===== config.mk =====
export PLATFORM = ihp-sg13g2
export DESIGN_NAME = rs_encoder
export DESIGN_NICKNAME = d
export VERILOG_FILES = /design/src/rtl/rs_encoder_pkg.sv /design/src/rtl/rs_encoder_lfsr.sv /design/src/rtl/rs_encoder.sv
export SDC_FILE = /design/constraint.sdc
export NUM_CORES = 1
export LEC_CHECK = 0
export BUFFER_PORTS_ARGS = -buffer_cell sg13g2_buf_2
export CORE_AREA = 18 18 279 152
export DETAILED_ROUTE_END_ITERATION = 10
export DIE_AREA = 0 0 297 170
export PLACE_DENSITY = 0.7
export SLEW_MARGIN = 20
export SYNTH_ARGS = -nofsm -noshare
export SYNTH_HDL_FRONTEND = slang
export SYNTH_HIERARCHICAL = 1
export SYNTH_SLANG_ARGS = --single-unit
export TNS_END_PERCENT = 10

===== constraint.sdc =====
create_clock -name aclk -period 1.8 [get_ports aclk]
set_input_delay 0.27 -clock aclk [delete_from_list [all_inputs] [get_ports aclk]]
set_output_delay 0.27 -clock aclk [all_outputs]
set_load 0.05 [all_outputs]

===== src/rtl/rs_encoder_pkg.sv =====
// Shared definitions for the systematic Reed-Solomon encoder.
// Holds the GF(2^8) arithmetic, the code dimensions, the generator polynomial
// (computed at elaboration time) and the FSM state type.
package rs_encoder_pkg;

  localparam int SYMB_WIDTH = 8;
  localparam int N_LEN      = 255;
  localparam int K_LEN      = 239;
  localparam int ROOTS_NUM  = N_LEN - K_LEN;
  // First consecutive root exponent. It must match the decoder's syndrome block.
  localparam int FIRST_ROOT = 0;
  localparam logic [SYMB_WIDTH:0] PRIM_POLY = 9'h11D;

  localparam int MSG_CNT_W = $clog2(K_LEN + 1);
  localparam int PAR_CNT_W = $clog2(ROOTS_NUM);

  typedef logic [SYMB_WIDTH-1:0] symb_t;
  typedef symb_t [ROOTS_NUM-1:0] gen_poly_t;

  typedef enum logic {ENC_DATA, ENC_PARITY} rs_enc_state_t;

  // Shift-and-add GF multiply, reducing by the primitive polynomial.
  function automatic symb_t gf_mult(symb_t a, symb_t b);
    symb_t acc;
    symb_t sh;
    acc = '0;
    sh  = a;
    for (int i = 0; i < SYMB_WIDTH; i++) begin
      if (b[i]) acc = acc ^ sh;
      sh = sh[SYMB_WIDTH-1] ? ((sh << 1) ^ PRIM_POLY[SYMB_WIDTH-1:0]) : (sh << 1);
    end
    return acc;
  endfunction

  // alpha^e, used to locate the first generator root.
  function automatic symb_t pow_first_root(int e);
    symb_t r;
    r = symb_t'(1);
    for (int i = 0; i < e; i++) r = gf_mult(r, symb_t'(2));
    return r;
  endfunction

  // g(x) = prod (x + alpha^(FIRST_ROOT+j)); the monic x^ROOTS_NUM term is dropped.
  function automatic gen_poly_t build_gen_poly();
    logic [ROOTS_NUM:0][SYMB_WIDTH-1:0] g;
    symb_t     root;
    gen_poly_t res;
    g    = '0;
    g[0] = symb_t'(1);
    root = pow_first_root(FIRST_ROOT);
    for (int j = 0; j < ROOTS_NUM; j++) begin
      for (int i = j + 1; i > 0; i--) g[i] = g[i-1] ^ gf_mult(g[i], root);
      g[0] = gf_mult(g[0], root);
      root = gf_mult(root, symb_t'(2));
    end
    for (int i = 0; i < ROOTS_NUM; i++) res[i] = g[i];
    return res;
  endfunction

  localparam gen_poly_t GEN_POLY = build_gen_poly();

endpackage


===== src/rtl/rs_encoder_lfsr.sv =====
// Parity LFSR: divides the message by g(x) while symbols are loaded, then
// shifts the remainder out highest-degree first.
module rs_enc_lfsr
  import rs_encoder_pkg::*;
(
  input  logic                  clk,
  input  logic                  rst,
  input  logic                  load,
  input  logic                  shift,
  input  logic [SYMB_WIDTH-1:0] din,
  output logic [SYMB_WIDTH-1:0] dout
);

  gen_poly_t par_q, par_d;
  symb_t     fb;

  assign fb   = din ^ par_q[ROOTS_NUM-1];
  assign dout = par_q[ROOTS_NUM-1];

  // Next remainder: feedback division step on load, plain shift on emit.
  always_comb begin
    par_d = par_q;
    if (load) begin
      par_d[0] = gf_mult(fb, GEN_POLY[0]);
      for (int i = 1; i < ROOTS_NUM; i++) par_d[i] = par_q[i-1] ^ gf_mult(fb, GEN_POLY[i]);
    end else if (shift) begin
      par_d[0] = '0;
      for (int i = 1; i < ROOTS_NUM; i++) par_d[i] = par_q[i-1];
    end
  end

  // Parity register array; reset discards any partial remainder.
  always_ff @(posedge clk) begin
    if (rst) par_q <= '0;
    else     par_q <= par_d;
  end

endmodule


===== src/rtl/rs_encoder.sv =====
// Systematic RS encoder: forwards message symbols unchanged, then appends
// ROOTS_NUM parity symbols. A single output register carries both phases.
// Handshake: a beat transfers on a cycle where valid and ready are both high;
// once m_tvalid is raised, m_tdata/m_tlast hold until m_tready is seen.
module rs_encoder
  import rs_encoder_pkg::*;
(
  input  logic                  aclk,
  input  logic                  areset,
  input  logic [SYMB_WIDTH-1:0] s_tdata,
  input  logic                  s_tvalid,
  input  logic                  s_tlast,
  output logic                  s_tready,
  output logic [SYMB_WIDTH-1:0] m_tdata,
  output logic                  m_tvalid,
  output logic                  m_tlast,
  input  logic                  m_tready,
  output logic                  irq_overlength,
  output rs_enc_state_t         dbg_state_o
);

  rs_enc_state_t         state_q, state_d;
  logic [MSG_CNT_W-1:0]  msg_cnt_q, msg_cnt_d;
  logic [PAR_CNT_W-1:0]  par_cnt_q, par_cnt_d;
  logic [SYMB_WIDTH-1:0] tdata_q, tdata_d;
  logic                  tvalid_q, tvalid_d;
  logic                  tlast_q, tlast_d;
  logic                  irq_q, irq_d;
  logic                  out_free, msg_full, load, shift;
  logic [SYMB_WIDTH-1:0] par_out;

  assign out_free = ~tvalid_q | m_tready;
  // The symbol being accepted now is the K_LEN-th of the frame.
  assign msg_full = (msg_cnt_q == MSG_CNT_W'(K_LEN - 1));

  rs_enc_lfsr u_lfsr (
    .clk   (aclk),
    .rst   (areset),
    .load  (load),
    .shift (shift),
    .din   (s_tdata),
    .dout  (par_out)
  );

  // Next-state, output-register and counter logic for the DATA/PARITY FSM.
  always_comb begin
    state_d   = state_q;
    msg_cnt_d = msg_cnt_q;
    par_cnt_d = par_cnt_q;
    tdata_d   = tdata_q;
    tvalid_d  = tvalid_q;
    tlast_d   = tlast_q;
    irq_d     = 1'b0;
    s_tready  = 1'b0;
    load      = 1'b0;
    shift     = 1'b0;
    case (state_q)
      ENC_DATA: begin
        s_tready = out_free;
        if (out_free) begin
          tvalid_d = 1'b0;
          tlast_d  = 1'b0;
          if (s_tvalid) begin
            load      = 1'b1;
            tdata_d   = s_tdata;
            tvalid_d  = 1'b1;
            msg_cnt_d = msg_cnt_q + 1'b1;
            irq_d     = msg_full & ~s_tlast;
            if (s_tlast || msg_full) state_d = ENC_PARITY;
          end
        end
      end
      ENC_PARITY: begin
        if (out_free) begin
          shift     = 1'b1;
          tdata_d   = par_out;
          tvalid_d  = 1'b1;
          tlast_d   = 1'b0;
          par_cnt_d = par_cnt_q + 1'b1;
          if (par_cnt_q == PAR_CNT_W'(ROOTS_NUM - 1)) begin
            // Final shift leaves the LFSR all-zero, ready for the next frame.
            tlast_d   = 1'b1;
            par_cnt_d = '0;
            msg_cnt_d = '0;
            state_d   = ENC_DATA;
          end
        end
      end
      default: state_d = ENC_DATA;
    endcase
  end

  // State, counters and the output register.
  always_ff @(posedge aclk) begin
    if (areset) begin
      state_q   <= ENC_DATA;
      msg_cnt_q <= '0;
      par_cnt_q <= '0;
      tdata_q   <= '0;
      tvalid_q  <= 1'b0;
      tlast_q   <= 1'b0;
      irq_q     <= 1'b0;
    end else begin
      state_q   <= state_d;
      msg_cnt_q <= msg_cnt_d;
      par_cnt_q <= par_cnt_d;
      tdata_q   <= tdata_d;
      tvalid_q  <= tvalid_d;
      tlast_q   <= tlast_d;
      irq_q     <= irq_d;
    end
  end

  assign m_tdata        = tdata_q;
  assign m_tvalid       = tvalid_q;
  assign m_tlast        = tlast_q;
  assign irq_overlength = irq_q;
  assign dbg_state_o    = state_q;

endmodule


### Word level (Yosys, flattened, before mapping)

Index checks and enable logic that the tools add are counted.

| word-level totals | value |
|---|---|
| bits in registers | 152 |
| output and inout bits | 13 |

| cells by class | value |
|---|---|
| $add $sub $neg | 2 |
| equality and inequality tests | 6 |
| mux-type cells | 38 |
| bitwise operators | 61 |
| reduce and logical (&&, ||, !) cells | 7 |

Operators with widths:

| cell | count |
|---|---|
| 8-bit bitwise XOR | 47 |
| 128-bit two-way mux | 2 |
| 8-bit two-way mux | 7 |
| 5-bit two-way mux | 7 |
| 8-bit one-hot mux with 2 select lines | 2 |
| 4-bit inverter | 7 |
| 1-bit two-way mux | 16 |
| 8-bit by 1-bit adder with 8-bit output (second input constant) | 1 |
| 8-bit == test (second input constant) | 1 |
| 1-bit one-hot mux with 2 select lines | 3 |
| 1-bit inverter | 5 |
| 4-bit by 1-bit adder with 4-bit output (second input constant) | 1 |
| 4-bit == test (second input constant) | 1 |
| 4-bit two-way mux | 1 |
| 2-bit by 1-bit inequality test with 1-bit output (second input constant) | 2 |
| 2-bit inequality test (second input constant) | 2 |
| 2-bit AND reduction | 2 |
| 4-bit AND reduction | 1 |
| 4-bit OR reduction | 1 |
| 3-bit AND reduction | 1 |
| 2-bit nonzero test | 1 |
| 1-bit bitwise AND | 1 |
| 1-bit logical OR | 1 |
| 1-bit bitwise OR | 1 |

### Logic depth before layout (Yosys ltp)

Gate-level depths: netlist of run 1.

| depth | value |
|---|---|
| depth after elaboration | 18 |
| mapped depth | 11 |

### Modules after synthesis

The synthesis of run 1 kept the hierarchy.

By module, submodules not included:

| module | times used | cells an instance | area each (sq um) | seq. area each (sq um) |
|---|---|---|---|---|
| rs_enc_lfsr | 1 | 898 | 14,474.1 | 6,270.6 |
| rs_encoder | 1 | 147 | 2,425.8 | 1,175.7 |

### Worst setup path before layout of run 1

No wires, ideal clock.

| path | value |
|---|---|
| kind | register to register |
| start | register state_q, in the netlist dbg_state_o |
| end | register u_lfsr/par_q[29] in the netlist's numbering |
| data arrival time | 1.529 ns |
| data required time | 1.676 ns |
| path slack | 0.146 ns |
| stages on the path, launching flop included | 11 |
| clock period less this slack | 1.654 ns |
| cells stage by stage | dfrbpq_1 buf_16 inv_1 nor2_1 buf_1 inv_1 nor2_1 buf_1 buf_1 a22oi_1 a21oi_2 |

| between the ends | value |
|---|---|
| cells in the longest elaborated chain, start to end | 2 |
| elaborated cells between the ends (all ways) | 4 |
| classes of those cells | mux: 3; reduce/logical: 1 |

Ends and longest elaborated chain:

| element | line | text |
|---|---|---|
| from (decl) | rs_encoder.sv:22 | `rs_enc_state_t state_q, state_d;` |
| from (signal assigned) | rs_encoder.sv:104 | `state_q <= state_d;` |
| 1-bit two-way mux | rs_encoder.sv:57 | `case (state_q)` |
| named net shift | rs_encoder.sv:29 | `logic out_free, msg_full, load, shift;` |
| 2-bit nonzero test (no source line) | -- |  |
| to (signal assigned) | rs_encoder_lfsr.sv:35 | `else par_q <= par_d;` |
| to (decl) | rs_encoder_lfsr.sv:14 | `gen_poly_t par_q, par_d;` |

The timed path passes the listed nets, and every way through them passes these cells.
A chain may end at the register's enable or synchronous reset.

### Worst setup path after layout of run 1

| path | value |
|---|---|
| start | register u_lfsr.par_q (netlist bit u_lfsr/dout[6]) |
| end | register u_lfsr/par_q[107] in the netlist's numbering |

| between the ends | value |
|---|---|
| cells in the longest elaborated chain, start to end | 11 |
| elaborated cells between the ends (all ways) | 13 |
| classes of those cells | mux: 6; bitwise: 7 |

Ends and longest elaborated chain:

| element | line | text |
|---|---|---|
| 8-bit bitwise XOR * | rs_encoder_lfsr.sv:17 | `assign fb = din ^ par_q[ROOTS_NUM-1];` |
| 5-bit two-way mux * | rs_encoder_pkg.sv:30 | `sh = sh[SYMB_WIDTH-1] ? ((sh << 1) ^ PRIM_POLY[SYMB_WIDTH-1:0]) : (sh << 1);` |
| 5-bit two-way mux | rs_encoder_pkg.sv:30 |  |
| 4-bit inverter (no source line) | -- |  |
| 5-bit two-way mux | rs_encoder_pkg.sv:30 |  |
| 4-bit inverter (no source line) | -- |  |
| 5-bit two-way mux | rs_encoder_pkg.sv:30 |  |
| 8-bit bitwise XOR | rs_encoder_pkg.sv:29 | `if (b[i]) acc = acc ^ sh;` |
| 8-bit bitwise XOR * | rs_encoder_pkg.sv:29 |  |
| 8-bit bitwise XOR * | rs_encoder_lfsr.sv:25 | `for (int i = 1; i < ROOTS_NUM; i++) par_d[i] = par_q[i-1] ^ gf_mult(fb, GEN_POLY[i]);` |
| 128-bit two-way mux * | rs_encoder_lfsr.sv:23 | `if (load) begin` |

Every way passes the cells marked *; elsewhere a longest branch is shown, timed or not.

==> results.cfg, run 1 <==
[power_and_ir_drop]
ir_worst_vdd_v = 0.0394
power_density_mw_per_mm2 = 916
leakage_nw = 994

[synthesis]
synth_commonest_cells = dfrbpq_1, nor2_1, xnor2_1
synth_area_per_cell_um2 = 16.2
yosysMostFrequentCell = dfrbpq_1
synth_area_leaders = dfrbpq_1, xnor2_1, nor2_1, a21oi_1, a221oi_1
syn-cell-area_mm2 = 0.0169
synthCells = 1045
ys.flop_type = dfrbpq_1
yosysUniqueCellTypes = 36
synth_top_area_frac = 0.441
yosysSeqAreaShare = 0.441
yosysWarnings = 4
synth_top_area_cell = dfrbpq_1
ys_ff_latch = 152

[sta]
timing.fmax_mhz = 576
finalSetupViolCount = 0
layout_min_cycle_time_ns = 1.74
final_max_slew_viol_count = 0
rsz0062_at_grt = true
worstMarginPinSlew_ns = 0.458
final.period_utilization = 0.964
slew_headroom = 0.817
finClkSkew_ns = 0.00554
fanout_violations = 1
hold_violations = 0
setup_slack_ns = 0.0643

[worst_setup_path]
crit_end = u_lfsr/par_q[107]
r2r_cells = 11
required_ns = 2.05
critPathLaunchType = flip-flop
crit_fanout = 6
crit_type = flip-flop to flip-flop
rr_startpoint = u_lfsr/dout[6]
cp_data_arrival_time_ns = 1.99
worstSetupEndpointType = flip-flop
r2r-end = u_lfsr/par_q[107]
rrSetupSlack_ns = 0.06
startpoint = u_lfsr/dout[6]

[clock_network]
cts_tree = built
clk_path_buf_depth = 3
clockRootBuffer = buf_8
htreeDepth = 5
cts_buffers = 49
clkTransAtPathRegs_ns = 0.03
clk_latency_ns = 0.38
postCtsHoldBufs = 0
clock-sinks = 152

[drt]
finalWirelength_um = 39100
ant_nets = 0
num_vias = 8330
vias_per_cell = 6.04
drt_iter0_markers = 477
dr.pass1.iters = 5
drc = 0
drt-wirelength-per-cell_um = 28.3

[floorplanning]
rows = 35
tapCellCount = 0
die_height_um = 170
die_width_um = 297
die_area_mm2 = 0.0505
core_region_area_mm2 = 0.0345
design.portCount = 26
start_util = 0.490

[finish]
fin_nets = 1386
drive_gt1_frac = 0.0964
n_fill_cell = 1830
antenna_cells = 0
syn_to_final_growth_pct = 21.2
utilization = 0.594

[global_route]
grt_pass1_wl_um = 59300
grt_pass1_vias = 8550
antenna_found_initial = 0
grt_overflow = 0
grt_max_degree = 17
grt_use_total = 0.102

[placement]
pre_cts_ws_ns = -0.203
post-dp-hpwl_um = 30400
io_buffers = 25
gp_congestion = 0.487

[run_status]
status = finished, violations left
violations = max-fanout violations

[run]
maxCapViolCount = 0

[hold_path]
hp-class = input pin to flip-flop
## cell usage in the layout (no fill, tap or decap), types with 2 or more instances in the layout
master / netlist / routed
or4_1: 2 / 2
dfrbpq_2: 0 / 2
nand2b_1: 11 / 11
or2_1: 4 / 4
nor2b_2: 2 / 2
a21o_2: 2 / 2
nand4_1: 5 / 5
buf_1: 62 / 148
nor2_1: 126 / 125
buf_8: 11 / 45
nor2b_1: 20 / 20
a21o_1: 42 / 42
xnor2_1: 122 / 122
a22oi_1: 32 / 32
and2_1: 4 / 4
a21oi_1: 97 / 97
nand2_2: 2 / 2
nand3_1: 30 / 30
mux2_1: 25 / 25
tiehi: 2 / 152
buf_16: 1 / 16
buf_2: 10 / 56
nor3_1: 74 / 74
dfrbpq_1: 152 / 150
xor2_1: 27 / 27
a221oi_1: 54 / 54
buf_4: 7 / 4
nand2_1: 54 / 54
inv_1: 15 / 23
o21ai_1: 42 / 42
## kinds of logic after synthesis
group                  after synthesis  share of synthesized area
AND/OR/NAND/NOR                    338                      0.165
AO/OA/AOI/OAI                      270                      0.176
flip-flops                         152                      0.441
XOR/XNOR                           149                      0.128
buffers and inverters              109                     0.0632
multiplexers                        25                     0.0268
other                                2                   0.000859
## registers in the layout, summed over array words and instances (netlist names)
name and count:
u_lfsr/par_q 120, m_tdata 8, msg_cnt_q 8, u_lfsr/dout 8
par_cnt_q 4, dbg_state_o 1, irq_overlength 1, m_tlast 1
m_tvalid 1
## worst min path at each step
stage / depth (start not counted) / endpoint / start / slack [ns]
6_report: 3 / irq_overlength / s_tlast / 0.10
3_5_place_dp: 2 / m_tlast / m_tlast / 0.29
2_1_floorplan: 2 / u_lfsr/par_q[117] / u_lfsr/par_q[117] / 0.28
3_3_place_gp: 2 / m_tlast / m_tlast / 0.29
4_1_cts: 3 / irq_overlength / s_tlast / 0.08
5_1_grt: 3 / irq_overlength / s_tlast / 0.07
## critical path: stages (launching register included)
cell      delay (ns)
dfrbpq_1        0.20
xnor2_1         0.13
buf_8           0.12
buf_2           0.14
xnor2_1         0.16
xnor2_1         0.21
buf_2           0.17
xnor2_1         0.11
buf_1           0.12
nor3_1          0.05
a221oi_1        0.12
nor2_1          0.06
## layout make-up
| type | count | area [µm²] | share of cell area |
|---|---|---|---|
| multi-input combinational | 782 | 8380 | 0.409 |
| sequential | 152 | 7450 | 0.364 |
| clock inverter | 8 | 43.5 | 0.00213 |
| inverter | 16 | 92.5 | 0.00452 |
| clock buffer | 49 | 1500 | 0.0734 |
| timing repair buffer | 220 | 1920 | 0.0939 |
| tie | 152 | 1100 | 0.0538 |
## where the power goes
part	total [W]	switching, W	internal (W)
registers	0.00684	0.000696	0.00614
clock network	0.00388	0.00123	0.00265
logic	0.00805	0.00454	0.00350
## stage by stage
stage	std cells	TNS (ns)	hold slack [ns]	power, W	cell area, µm²
2_1_floorplan	1195	0	0.281	0.0119	18000
3_3_place_gp	1306	-1.11	0.286	0.0142	18800
3_5_place_dp	1306	-3.24	0.294	0.0144	18800
4_1_cts	1367	-0.150	0.0834	0.0183	20300
5_1_grt	1379	-0.104	0.0709	0.0197	20500
6_report	1379	0	0.102	0.0188	20500
## routing by layer
metal,GRT usage,vias up,wire (µm)
Metal1,-,4277,-
Metal2,0.204,3860,16700
Metal3,0.201,186,21200
Metal4,0.00166,7,994
Metal5,0.000809,-,96
## timing repair
item	CTS	global route
setup endpoints to repair	15	42
setup buffers	4	12
pin swaps	7	13
gates resized for setup	2	8
Power figures use the tool's default switching activity.
==> run 2: changes to the inputs <==
--- a/config.mk
+++ b/config.mk
@@ -6,10 +6,10 @@
 export NUM_CORES = 1
 export LEC_CHECK = 0
 export BUFFER_PORTS_ARGS = -buffer_cell sg13g2_buf_2
-export CORE_AREA = 18 18 279 152
+export CORE_AREA = 18 18 330 178
 export DETAILED_ROUTE_END_ITERATION = 10
-export DIE_AREA = 0 0 297 170
-export PLACE_DENSITY = 0.7
+export DIE_AREA = 0 0 348 196
+export PLACE_DENSITY = 0.48
 export SLEW_MARGIN = 20
 export SYNTH_ARGS = -nofsm -noshare
 export SYNTH_HDL_FRONTEND = slang
==> run 2 against run 1 <==
  * The flow still finishes with violations (max-fanout violations)
  * Critical path depth down 2
  * Routed wire length up 6.8%
  * Maximum frequency up 2.1%
  * Hold slack better by 0.13 ns
  * Clock power up 40%
  * Sequential power about the same
  * Combinational power up 2%
  * Largest cell class unchanged
==> results.cfg, run 2 (same netlist as run 1, synthesis figures left out) <==
[sta]
rsz0062_at_grt = true
timing.fmax_mhz = 589
setup_slack_ns = 0.101
worstMarginPinSlew_ns = 0.529
layout_min_cycle_time_ns = 1.70
finalSetupViolCount = 0
slew_headroom = 0.789
final.period_utilization = 0.944
finClkSkew_ns = 0.00804
fanout_violations = 1
hold_violations = 0
final_max_slew_viol_count = 0

[power_and_ir_drop]
power_density_mw_per_mm2 = 956
clock_power_share = 0.265
ir_worst_vdd_v = 0.0173
leakage_nw = 1880
seqPwrFrac = 0.333
intPower_w = 0.0137
combPwrFrac = 0.402
swShare = 0.330
p_switching_w = 0.00676

[finish]
instances_no_fill = 1391
mostFrequentLayoutCells = dfrbpq_1, tiehi, buf_1
regArea_mm2 = 0.00745
antenna_cells = 0
top_register = u_lfsr/par_q
drive_gt1_frac = 0.102
syn_to_final_growth_pct = 26.6
n_fill_cell = 3035
fin_nets = 1398
largest_register_ffs = 120
multiInputGateArea_mm2 = 0.00838

[worst_setup_path]
critPathLaunchType = flip-flop
crit_fanout = 7
required_ns = 1.97
rrSetupSlack_ns = 0.10
r2r-end = u_lfsr/par_q[26]
cp_data_arrival_time_ns = 1.87
worstSetupEndpointType = flip-flop
rr_startpoint = u_lfsr/dout[3]
crit_type = flip-flop to flip-flop
r2r_cells = 9

[global_route]
grt_overflow = 0
grt_use_total = 0.0806
antenna_found_initial = 0
grt_pass1_vias = 8899
grt_max_degree = 17
grt_pass1_wl_um = 62500

[run_status]
status = finished, violations left
violations = max-fanout violations

[floorplanning]
die_area_mm2 = 0.0682
tapCellCount = 0
die_width_um = 348
core_region_area_mm2 = 0.0495
start_util = 0.342
design.portCount = 26
rows = 42
die_height_um = 196

[drt]
drc = 0
finalWirelength_um = 41700
num_vias = 8185
drt-wirelength-per-cell_um = 30.0
dr.pass1.iters = 4
ant_nets = 0
drt_iter0_markers = 361
vias_per_cell = 5.88

[clock_network]
cts_buffers = 49
clockRootBuffer = buf_16
cts_tree = built
htreeDepth = 5
clkTransAtPathRegs_ns = 0.02
clk_latency_ns = 0.30
clock-sinks = 152
clk_path_buf_depth = 3
postCtsHoldBufs = 0

[hold_path]
hold_depth = 3
hp-start = s_tlast
min_to = irq_overlength
hp-class = input pin to flip-flop

[placement]
io_buffers = 25
pre_cts_ws_ns = -0.0892
post-dp-hpwl_um = 33000
dp.cells = 1326
gp_congestion = 0.443

[run]
maxCapViolCount = 0
run 2: cell count changes in the layout (fill, tap and decap cells not counted), sizes merged:
cell	change
buf	+12
run 2: layout make-up:
cell class,count,area share
clock buffers,49,0.104
clock inverters,8,0.00204
inverters,16,0.00433
multi-input cells,782,0.392
flip-flops and latches,152,0.348
tie cells,152,0.0516
repair buffers,232,0.0985
run 2: routing by layer:
metal   routed length, µm  global-route usage  share of wire
Metal5                 24                   0        0.00058
Metal4                487                   0          0.012
Metal3              23900               0.169           0.57
Metal2              17300               0.150           0.42
run 2: power by group through the flow:
stage | sequential [W] | combinational, W | clock, W
finish | 0.00681 | 0.00823 | 0.00542
global placement | 0.00684 | 0.00808 | 0
CTS | 0.00682 | 0.00815 | 0.00547
detailed placement | 0.00685 | 0.00808 | 0
floorplan | 0.00660 | 0.00529 | 0
global route | 0.00692 | 0.00904 | 0.00562
run 2: worst max-delay path: stages (launching register included):
cell and delay (ns):
dfrbpq_1 0.23, xnor2_1 0.15, buf_8 0.13, buf_1 0.19
xnor2_1 0.18, buf_1 0.14, xor2_1 0.21, xnor2_1 0.15
xnor2_1 0.11, a21oi_1 0.08
run 2: worst max path at each step:
stage / from / to / slack (ns)
floorplan: dbg_state_o / u_lfsr/par_q[29] / 0.15
global placement: s_tdata[4] / u_lfsr/dout[5] / -0.11
detailed placement: s_tdata[4] / u_lfsr/dout[5] / -0.09
CTS: u_lfsr/dout[2] / u_lfsr/par_q[12] / 0.007
global route: u_lfsr/dout[4] / u_lfsr/dout[5] / -0.04
finish: u_lfsr/dout[3] / u_lfsr/par_q[26] / 0.10
run 2: metrics by stage:
stage                     setup TNS, ns  utilization  power (W)  area [µm²]  hold slack [ns]
after floorplan                       0            -     0.0119       18000            0.281
after global placement           -0.549        0.385     0.0149       19000            0.289
final                                 0        0.432     0.0205       21400            0.232
after global routing            -0.0504        0.432     0.0216       21400            0.213
after CTS                             0        0.431     0.0204       21300            0.197
after detailed placement         -0.463        0.385     0.0149       19000            0.293
run 2: timing repair:
action,CTS,global route
hold endpoints to repair,0,0
setup buffers,0,8
setup endpoints to repair,0,22
gates resized for setup,0,6
==> run 3: changes to the inputs <==
==> constraint.sdc (replaced) <==
create_clock -name aclk -period 2.2 [get_ports aclk]
set_input_delay 0.33 -clock aclk [delete_from_list [all_inputs] [get_ports aclk]]
set_output_delay 0.33 -clock aclk [all_outputs]
set_load 0.05 [all_outputs]
==> run 3 against run 2 <==
  * The run still ends with max-fanout violations unresolved
  * Global-route usage decreased by 0.075 points
  * Critical path depth decreased by 2
  * Critical path type unchanged
  * Sequential share of layout area increased by 0.78 points
  * Die area unchanged
  * Worst setup slack improved by 0.13 ns
  * Combinational power decreased by 25%
==> results.cfg, run 3 (same netlist as run 1, synthesis figures left out) <==
[global_route]
grt_use_total = 0.0799
antenna_found_initial = 0
grt_max_degree = 17
grt_pass1_wl_um = 62300
grt_overflow = 0
grt_pass1_vias = 8792

[worst_setup_path]
r2r_cells = 7
crit_type = flip-flop to flip-flop
r2r-end = u_lfsr/par_q[19]
rr_startpoint = u_lfsr/dout[3]
crit_fanout = 4
critPathLaunchType = flip-flop
worstSetupEndpointType = flip-flop
rrSetupSlack_ns = 0.23
cp_data_arrival_time_ns = 2.12
startpoint = u_lfsr/dout[3]
required_ns = 2.35

[sta]
setup_slack_ns = 0.231
slew_headroom = 0.819
worstMarginPinSlew_ns = 0.453
fin_hold_ws_ns = 0.253
hold_violations = 0
rsz0062_at_grt = false
timing.fmax_mhz = 508
finalSetupViolCount = 0
totalNegativeSetupSlack_ns = 0
finClkSkew_ns = 0.00757
fanout_violations = 1
final.period_utilization = 0.895
final_max_slew_viol_count = 0
layout_min_cycle_time_ns = 1.97

[floorplanning]
design.portCount = 26
die_area_mm2 = 0.0682
rows = 42
die_height_um = 196
die_width_um = 348
start_util = 0.342
core_region_area_mm2 = 0.0495
tapCellCount = 0

[finish]
multiInputGateArea_mm2 = 0.00837
n_fill_cell = 3053
final_area_mm2 = 0.0209
syn_to_final_growth_pct = 23.8
mostFrequentLayoutCells = dfrbpq_1, tiehi, buf_1
drive_gt1_frac = 0.0862
top_register = u_lfsr/par_q
antenna_cells = 0
largest_register_ffs = 120
regArea_mm2 = 0.00745
fin_nets = 1364

[clock_network]
ctsResizeCount = 0
cts_tree = built
clock-sinks = 152
clkTransAtPathRegs_ns = 0.02
clk_path_buf_depth = 3
cts_setup_buffers = 0
cts_buffers = 49
clk_latency_ns = 0.29
htreeDepth = 5
postCtsHoldBufs = 0
clockRootBuffer = buf_16

[placement]
post-dp-hpwl_um = 33100
gp_congestion = 0.452
io_buffers = 25
pre_cts_ws_ns = 0.174
dpl_cell_area_mm2 = 0.0187

[drt]
finalWirelength_um = 41600
drt_iter0_markers = 385
dr.pass1.iters = 4
num_vias = 8060
drc = 0
ant_nets = 0
drt-wirelength-per-cell_um = 30.7
vias_per_cell = 5.94

[power_and_ir_drop]
power_density_mw_per_mm2 = 776
intPower_w = 0.0108
leakage_nw = 1900
swShare = 0.336
p_switching_w = 0.00545
seqPwrFrac = 0.344
clock_power_share = 0.273
ir_worst_vdd_v = 0.0278
combPwrFrac = 0.383

[run]
maxCapViolCount = 0

[hold_path]
hp-class = input pin to flip-flop
min_to = irq_overlength
hp-start = s_tlast
hold_depth = 3

[run_status]
status = finished, violations left
violations = max-fanout violations
[run 3: cell types whose count changed in the layout (fill, tap and decap cells not counted)]
cell / previous run / this run
nor2_1: 125 / 126
buf_2: 58 / 51
buf_8: 15 / 6
nor2_2: 1 / 0
buf_4: 10 / 2
buf_1: 149 / 139
[run 3: worst max-delay path, cell delays in order, from the launching register on]
cell and delay, ns:
dfrbpq_1 0.24, xnor2_1 0.33, xnor2_1 0.38, xnor2_1 0.30
xnor2_1 0.27, nand3_1 0.13, nor2b_1 0.09, a21oi_1 0.08
[run 3: layout make-up]
class | count | area share
Tie cell | 152 | 0.0527
Timing Repair Buffer | 198 | 0.0785
Inverter | 16 | 0.00442
Sequential cell | 152 | 0.356
Multi-Input combinational cell | 782 | 0.400
Clock inverter | 8 | 0.00208
Clock buffer | 49 | 0.106
[run 3: power groups by stage]
stage	registers (W)	logic, W	clock network (W)
final	0.00559	0.00621	0.00443
after CTS	0.00559	0.00616	0.00446
after detailed placement	0.00562	0.00609	0
after global routing	0.00569	0.00680	0.00459
after floorplan	0.00540	0.00433	0
after global placement	0.00562	0.00609	0
[run 3: routing by layer]
metal | part of all wire | track usage | wire, µm | vias up
Metal1 | - | - | - | 4247
Metal2 | 0.41 | 0.144 | 17100 | 3733
Metal3 | 0.58 | 0.171 | 24200 | 78
Metal4 | 0.0088 | 0 | 368 | 2
Metal5 | 0.00026 | 0 | 11 | -
[run 3: worst max-delay path by stage]
stage,end,slack (ns),cells past startpoint
floorplan,u_lfsr/par_q[29],0.55,10
global placement,u_lfsr/par_q[117],0.16,9
detailed placement,u_lfsr/par_q[19],0.17,9
CTS,u_lfsr/par_q[19],0.29,7
global route,u_lfsr/par_q[101],0.13,8
finish,u_lfsr/par_q[19],0.23,7
[run 3: stage by stage]
stage / total power (W) / std cells / util
5_1_grt: 0.0171 / 1357 / 0.423
2_1_floorplan: 0.00972 / 1195 / -
3_5_place_dp: 0.0117 / 1300 / 0.377
4_1_cts: 0.0162 / 1357 / 0.423
3_3_place_gp: 0.0117 / 1300 / 0.377
6_report: 0.0162 / 1357 / 0.423
